==> src/rtl/terminal_sink_monitor.sv <==
// Sink-side observer for a single-bit routed net: synchronizes it, reports level and
// edges, counts transitions (saturating) and flags a net that has stopped toggling.
module terminal_sink_monitor #(
  parameter int unsigned SYNC_STAGES  = 2,
  parameter int unsigned CNT_WIDTH    = 8,
  parameter int unsigned STUCK_CYCLES = 255
) (
  input  logic                 clock,
  input  logic                 reset,
  input  logic                 d,
  input  logic                 clear,
  output logic                 level,
  output logic                 rise,
  output logic                 fall,
  output logic [CNT_WIDTH-1:0] edge_count,
  output logic                 stuck
);

  localparam logic [15:0] STUCK_LIMIT = 16'(STUCK_CYCLES);

  logic [SYNC_STAGES-1:0] sync;
  logic                   prev;
  logic                   edge_det;
  logic [15:0]            timer;

  always_ff @(posedge clock or posedge reset) begin
    if (reset) begin
      sync <= '0;
    end else begin
      sync <= {sync[SYNC_STAGES-2:0], d};
    end
  end

  assign level = sync[SYNC_STAGES-1];

  // Counter and timer act on the edge in the same cycle the rise/fall pulse is registered.
  assign edge_det = level ^ prev;

  always_ff @(posedge clock or posedge reset) begin
    if (reset) begin
      prev <= 1'b0;
      rise <= 1'b0;
      fall <= 1'b0;
    end else begin
      prev <= level;
      rise <= level & ~prev;
      fall <= ~level & prev;
    end
  end

  always_ff @(posedge clock or posedge reset) begin
    if (reset) begin
      edge_count <= '0;
      timer      <= '0;
      stuck      <= 1'b0;
    end else if (clear) begin
      edge_count <= '0;
      timer      <= '0;
      stuck      <= 1'b0;
    end else if (edge_det) begin
      if (edge_count != '1) begin
        edge_count <= edge_count + 1'b1;
      end
      timer <= '0;
      stuck <= 1'b0;
    end else begin
      stuck <= (timer == STUCK_LIMIT);
      if (timer != STUCK_LIMIT) begin
        timer <= timer + 16'd1;
      end
    end
  end

endmodule

==> config.mk <==
export PLATFORM = asap7
export DESIGN_NAME = terminal_sink_monitor
export DESIGN_NICKNAME = d
export VERILOG_FILES = /design/src/rtl/terminal_sink_monitor.sv
export SDC_FILE = /design/constraint.sdc
export NUM_CORES = 1
export LEC_CHECK = 0
export BUFFER_PORTS_ARGS = -buffer_cell BUFx4_ASAP7_75t_R
export CORE_MARGIN = 3
export CORE_UTILIZATION = 40
export CORNER = TC
export DETAILED_ROUTE_END_ITERATION = 10
export GPL_ROUTABILITY_DRIVEN = 0
export PLACE_DENSITY_LB_ADDON = 0.3
export SLEW_MARGIN = 40
export SYNTH_ARGS = -nofsm -noshare
export SYNTH_HDL_FRONTEND = slang
export SYNTH_SLANG_ARGS = --single-unit
==> constraint.sdc <==
# times in ps, capacitances in fF
create_clock -name clock -period 260 [get_ports clock]
set_input_delay 52 -clock clock [delete_from_list [all_inputs] [get_ports clock]]
set_output_delay 52 -clock clock [all_outputs]
set_load 2 [all_outputs]
==> results of run 1 <==
==> layer usage <==
metal	up-vias	share of wire, %
M4	12	7.6
M6	0	0
M5	0	1.1
M1	614	-
M7	-	0
M2	908	39
M3	63	52
==> what timing repair did <==
action | in CTS | in global routing
pin swaps | 4 | 3
endpoints found under the setup margin | 2 | 7
resized for setup | 0 | 3
setup buffers | 8 | 2
==> power groups by stage <==
stage | clock [mW] | combinational, mW | sequential [mW]
6_report | 0.0968 | 0.0729 | 0.0987
5_1_grt | 0.102 | 0.0771 | 0.0990
4_1_cts | 0.0978 | 0.0730 | 0.0986
3_5_place_dp | 0 | 0.0723 | 0.102
3_3_place_gp | 0 | 0.0712 | 0.101
2_1_floorplan | 0 | 0.0460 | 0.105
==> worst max-delay path, stage by stage (launching register included) <==
cell,delay (ps)
DFFASRHQNx1,66
BUFx3,25
OR4x1,40
OR3x1,35
OR2x2,29
XOR2x2,34
AND2x2,19
==> final cells by class <==
cell class / count / area [um^2]
tap: 52 / 1.52
timing repair buffer: 50 / 4.65
inverter: 18 / 0.802
clock buffer: 8 / 0.816
fill: 274 / 21.9
sequential: 30 / 11.4
multi-input combinational: 87 / 9.23
tie: 30 / 1.31
==> kinds of logic (layout without fill, tap and decap cells) <==
logic type | count (synthesis) | count (layout) | share of synthesized area [%]
AOI/OAI and AO/OA | 22 | 22 | 11.6
buffers and inverters | 23 | 76 | 5.68
other | 1 | 30 | 0.200
xor gates and xnor gates | 5 | 5 | 3.67
DFF | 30 | 30 | 52.1
and+or+nand+nor | 60 | 60 | 26.7
==> layout by cell type (no fill, tap or decap), types with 2 or more instances in the layout <==
cell type,count
XOR2x2,5
TIEHIx1,30
OR3x1,8
AO21x1,2
OA21x2,6
AND2x2,6
DFFASRHQNx1,30
AND5x1,2
OAI21x1,7
BUFx2,6
AOI211x1,2
NOR2x1,5
BUFx4,15
BUFx3,34
NOR3x1,2
OR4x1,8
INVx1,17
NAND2x1,8
OR2x2,5
OR5x1,4
AND3x1,8
OA211x2,5
==> Yosys cell counts <==
library cell | n | area (um^2)
NOR2x1 | 6 | 0.525
OAI21x1 | 7 | 0.816
TIEHIx1 | 1 | 0.0437
AND2x2 | 6 | 0.525
AOI211x1 | 2 | 0.350
XOR2x2 | 5 | 0.802
NAND2x1 | 8 | 0.700
INVx1 | 17 | 0.744
INVx2 | 1 | 0.0583
AND3x1 | 8 | 0.700
OR5x1 | 4 | 0.467
AND5x1 | 2 | 0.233
NOR3x1 | 2 | 0.321
BUFx6f | 1 | 0.146
DFFASRHQNx1 | 30 | 11.4
OA21x2 | 6 | 0.612
AO21x1 | 2 | 0.175
OR2x2 | 5 | 0.437
BUFx2 | 4 | 0.292
OA211x2 | 5 | 0.583
AND2x4 | 1 | 0.146
AND4x1 | 1 | 0.102
NAND3x1 | 1 | 0.160
OR3x1 | 8 | 0.700
OR4x1 | 8 | 0.816
==> how the worst max path moves through the flow <==
stage	cells after the start	end
final	6	timer[12]
after global routing	6	timer[12]
after CTS	6	timer[12]
after detailed placement	6	timer[6]
after global placement	6	timer[6]
after floorplan	5	timer[15]
==> state kept, by name, summed over array words and instances (netlist names) <==
name        count
sync            2
fall            1
prev            1
rise            1
edge_count      8
timer          16
stuck           1
==> impl_results.md, run 1 <==
* Status: finished, violations left
* Failing checks: setup timing
* CTS Buf Count at 5
* WL final at 436 um
* Synth Area per Inst at roughly 0.15 um^2
* Seq cells post-synth at 30
* CTS sink count at 30
* Int Pwr at 180 uW
* Final instance area at 29.7 um^2
* Top Ports at 16
* Final hold vios at 0
* Mapped cell area at roughly 22 um^2
* Max IR drop VDD at 0.00258 V
* Comb pwr share at 27.2%
* Grt M2 use at under 10%
* ANT cells at 0
* Critical Path Start: timer[4]
* FF-to-FF setup slack at -3 ps
* Worst hold stages at 1
* Worst Skew at 4.60 ps
* Power Density at around 9000 mW/mm^2
* Slew @ Worst Pin at 89.7 ps
* DP HPWL at around 330 um
* Largest net degree at the start of global routing at 31
* Max Slew Vio Count at 0
* 1st-iter DRT viols at 38
* Clk slew on worst S/H paths at approximately 28 ps
* WHS at 5.80 ps
* Total core area at 51.6 um^2
* DP Cell Count at 257
* Grt M3 use at 6.31%
* Post-Layout Cell Count at 275
* Switching power at 88.4 uW
* Post-synthesis cell type count at 25
* DRC viols at 0
* Reg2reg path depth at 6
* Routed Antenna Nets at 0
* Share of cells above drive strength 1 at about two fifths
* Die width at between 10 and 15 um
* Clock Tree Root: BUFx2
* CTS tree: done
* Register area share after synthesis at 52.1%
* Global-route wire length before repair at 724 um
* Die footprint at 179 um^2
* Min-delay src: d
* Setup TNS at -5.68 ps
* Via count at 1597
* Worst-path maximum fanout at 3
* Slew headroom at 72.0%
* Leak at approximately 24 nW
* Final setup vio count at 2
* Fin crit share at 101%
* Sequential power share at 36.8%
* Req. time, crit path at 294 ps
* Setup CP Type: reg2reg
* Net Sw Frac at 32.9%
* Post-CTS Hold Buffers at 0
* Minimum clock period at 263 ps
* Die H at 13.4 um
* Global route overflow at 0
* Routed M2 length at 168 um
* Final net count at 226
* Area Overhead vs Synth at 36.1%
* Worst Setup Start Kind: flip-flop
* Yosys synthesis warning count at 1
* Total track usage at roughly 3.0%
* Worst EP arrival at about 300 ps
* M4 Wirelength at 33 um
* Final core utilization at between 50 and 60%
* FMAX at 3800 MHz
* Initial Utilization at 42.3%
* RSZ-0062 raised after global routing: yes
* Synthesized netlist cell count at 141
* Wire length on M3 at approximately 230 um
* Worst-Skew Late Latency at 50 ps
* Element type at the critical path end: flip-flop
* Area after DPL at around 28 um^2
* Setup WS pre-CTS at -3.25 ps
* Max-cap violations at 0
* First-pass DRT Iterations at 3
* Tot Pwr at 268 uW
* Via density at slightly below 6
* Global Route M4 Usage at 1.43%
* PortBufs at 15
* Vias in the first global route at 1513
* Clock network power share at 36.1%
* Worst Hold Endpoint: sync[0]
* Setup WS post-layout at -3.24 ps
* Tightest Hold Check Type: in2reg
* WL per Instance at 1.59 um
* Reg-to-reg critical path endpoint: timer[12]
* CTS max path bufs at 2
* Grt peak-use layer: M2
* # rows at 26
* Reg2reg start: timer[4]
* Total number of H-tree levels at 2
No activity file was read; power rests on OpenSTA's default activity.
==> run 2: changes to the inputs <==
==> constraint.sdc (replaced) <==
# times in ps, capacitances in fF
create_clock -name clock -period 280 [get_ports clock]
set_input_delay 56 -clock clock [delete_from_list [all_inputs] [get_ports clock]]
set_output_delay 56 -clock clock [all_outputs]
set_load 2 [all_outputs]
==> impl_results.md, run 2 (synthesis results as in run 1) <==
* Status: completed (was finished, violations left)
* Crit path to: timer[15] (was timer[12])
* Routed Antenna Nets at 0 (unchanged)
* Commonest cells after routing, fill and taps aside: 30 x DFFASRHQNx1, 30 x TIEHIx1, 17 x INVx1 (was 34 x BUFx3, 30 x DFFASRHQNx1, 30 x TIEHIx1)
* Minimum clock period at 271 ps (was 263 ps)
* FMAX at 3690 MHz (was 3800 MHz)
* Worst-Skew Late Latency at 50 ps (about the same)
* CP cell instances: OR5x1, OR4x1, OR2x2, XOR2x2, AND2x4 (was BUFx3, OR4x1, OR3x1, OR2x2, XOR2x2, AND2x2)
* Biggest regs: timer x16, edge_count x8, sync x2 (unchanged)
* Total track usage at 2.83% (was 3.04%)
* Setup TNS at 0 ps (was -5.68 ps)
* Net Sw Frac at 33.0% (was 32.9%)
* DP Cell Count at 245 (was 257)
* FF-to-FF setup slack at 9 ps (was -3 ps)
* Reg2reg path depth at 5 (was 6)
* Comb pwr share at 25.6% (was 27.2%)
* Fin crit share at 96.8% (was 101%)
* PostCTS Resize Cnt at 0 (unchanged)
* Max-cap violations at 0 (unchanged)
* Max IR drop VDD at 0.00185 V (was 0.00258 V)
* Total number of H-tree levels at 2 (unchanged)
* Final instance area at 27.9 um^2 (was 29.7 um^2)
* Worst Skew at 4.58 ps (was 4.60 ps)
* Fillers at 287 (was 274)
* Switching power at 80.9 uW (was 88.4 uW)
* Max reg flops at 16 (unchanged)
* Power Density at 8800 mW/mm^2 (was 9040 mW/mm^2)
* CP peak stage delay at 68 ps (was 66 ps)
* CTS max path bufs at 2 (unchanged)
* First-pass DRT Iterations at 4 (was 3)
* # rows at 26 (unchanged)
* Slew @ Worst Pin at 92.3 ps (was 89.7 ps)
* WL final at 406 um (was 436 um)
* CTS tree: done (unchanged)
* Via count at 1496 (was 1597)
* Critical Path Start: timer[1] (was timer[4])
* Die footprint at 179 um^2 (unchanged)
* Tot Pwr at 245 uW (was 268 uW)
* Clk slew on worst S/H paths at 26 ps (was 28 ps)
* Global-route wire length before repair at 661 um (was 724 um)
* Worst Setup Start Kind: flip-flop (unchanged)
* Element type at the critical path end: flip-flop (unchanged)
* Tightest Hold Check Type: in2reg (unchanged)
* Final net count at 206 (was 226)
* CTS Buf Count at 5 (unchanged)
* Worst-path maximum fanout at 5 (was 3)
* Post-CTS Hold Buffers at 0 (unchanged)
* Final hold vios at 0 (unchanged)
* CTS sink count at 30 (unchanged)
* Clock network power share at 36.5% (was 36.1%)
* Critical-path top delay cell: DFFASRHQNx1 (unchanged)
* Area after DPL at 26.9 um^2 (was 27.9 um^2)
* Total core area at 51.6 um^2 (unchanged)
* 1st-iter DRT viols at 24 (was 38)
* DP HPWL at 320 um (was 328 um)
* Setup CP Type: reg2reg (unchanged)
* ANT cells at 0 (unchanged)
* Worst EP arrival at 304 ps (was 297 ps)
* Largest net degree at the start of global routing at 31 (unchanged)
* RSZ-0062 raised after global routing: no (was yes)
* Top Ports at 16 (unchanged)
* Reg-to-reg critical path endpoint: timer[15] (was timer[12])
* Leak at 20.5 nW (was 24.5 nW)
* Top reg by flops: timer (unchanged)
* Int Pwr at 164 uW (was 180 uW)
* Req. time, crit path at 313 ps (was 294 ps)
* PortBufs at 15 (unchanged)
* Final setup vio count at 0 (was 2)
* Global route overflow at 0 (unchanged)
* Via density at 5.87 (was 5.81)
* Die width at 13.4 um (unchanged)
* Reg2reg start: timer[1] (was timer[4])
* WL per Instance at 1.59 um (about the same)
* Clock Tree Root: BUFx2 (unchanged)
* Initial Utilization at 42.3% (unchanged)
* Sequential power share at 37.9% (was 36.8%)
* Post-Layout Cell Count at 255 (was 275)
* Max Slew Vio Count at 0 (unchanged)
* Vias in the first global route at 1395 (was 1513)
* Die H at 13.4 um (unchanged)
* Area Overhead vs Synth at 27.8% (was 36.1%)
* Share of cells above drive strength 1 at 33.0% (was 39.5%)
* Slew headroom at 71.2% (was 72.0%)
* Post-CTS Repair Setup Buffers at 0 (was 8)
* DRC viols at 0 (unchanged)
run 2: changes by cell type in the layout (fill, tap and decap cells not counted):
cell    before  now
NOR2x2       1    0
NOR2x1       5    6
BUFx3       34   14
run 2: critical path: cells and delay by family (launching register included):
family / cells / cell delay, ps
DFF: 1 / 68
xor gates and xnor gates: 1 / 34
and+or+nand+nor: 4 / 152
run 2: cell type report:
type | instances | area [um^2] | share of cell area (%)
clock buffers | 8 | 0.816 | 2.93
well taps | 52 | 1.52 | 5.44
repair buffers | 30 | 2.90 | 10.4
flip-flops and latches | 30 | 11.4 | 40.8
multi-input cells | 87 | 9.17 | 32.9
tie cells | 30 | 1.31 | 4.70
inverters | 18 | 0.802 | 2.88
run 2: layer usage:
| metal | wire (um) | up-vias | part of all wire, % | GRT usage, % |
|---|---|---|---|---|
| M5 | 9 | 0 | 2.2 | 0.829 |
| M2 | 158 | 852 | 39 | 5.87 |
| M1 | - | 574 | - | - |
| M4 | 28 | 12 | 6.9 | 1.28 |
| M3 | 210 | 58 | 52 | 5.71 |
| M7 | 0 | - | 0 | 0 |
| M6 | 0 | 0 | 0 | 0 |
run 2: stage by stage:
step	hold WS, ps	utilization, %	worst slack (ps)
2_1_floorplan	45.6	-	3.97
3_3_place_gp	47.8	52.2	10.2
3_5_place_dp	49.0	52.2	9.00
4_1_cts	9.80	53.8	3.47
5_1_grt	7.12	54.1	0.817
6_report	11.7	54.1	9.01
run 2: worst min-delay path by stage:
stage,slack [ps],cells past startpoint,endpoint,from
6_report,12,1,sync[0],d
5_1_grt,7,1,sync[0],d
4_1_cts,10,1,sync[0],d
3_5_place_dp,49,1,sync[1],sync[0]
3_3_place_gp,48,1,sync[1],sync[0]
2_1_floorplan,46,0,sync[0],d
run 2: power by group through the flow:
stage          clock network [mW]  registers (mW)  logic [mW]
3_5_place_dp                    0          0.0957      0.0635
5_1_grt                    0.0948          0.0934      0.0666
3_3_place_gp                    0          0.0952      0.0624
4_1_cts                    0.0907          0.0929      0.0637
6_report                   0.0896          0.0929      0.0628
2_1_floorplan                   0          0.0972      0.0428
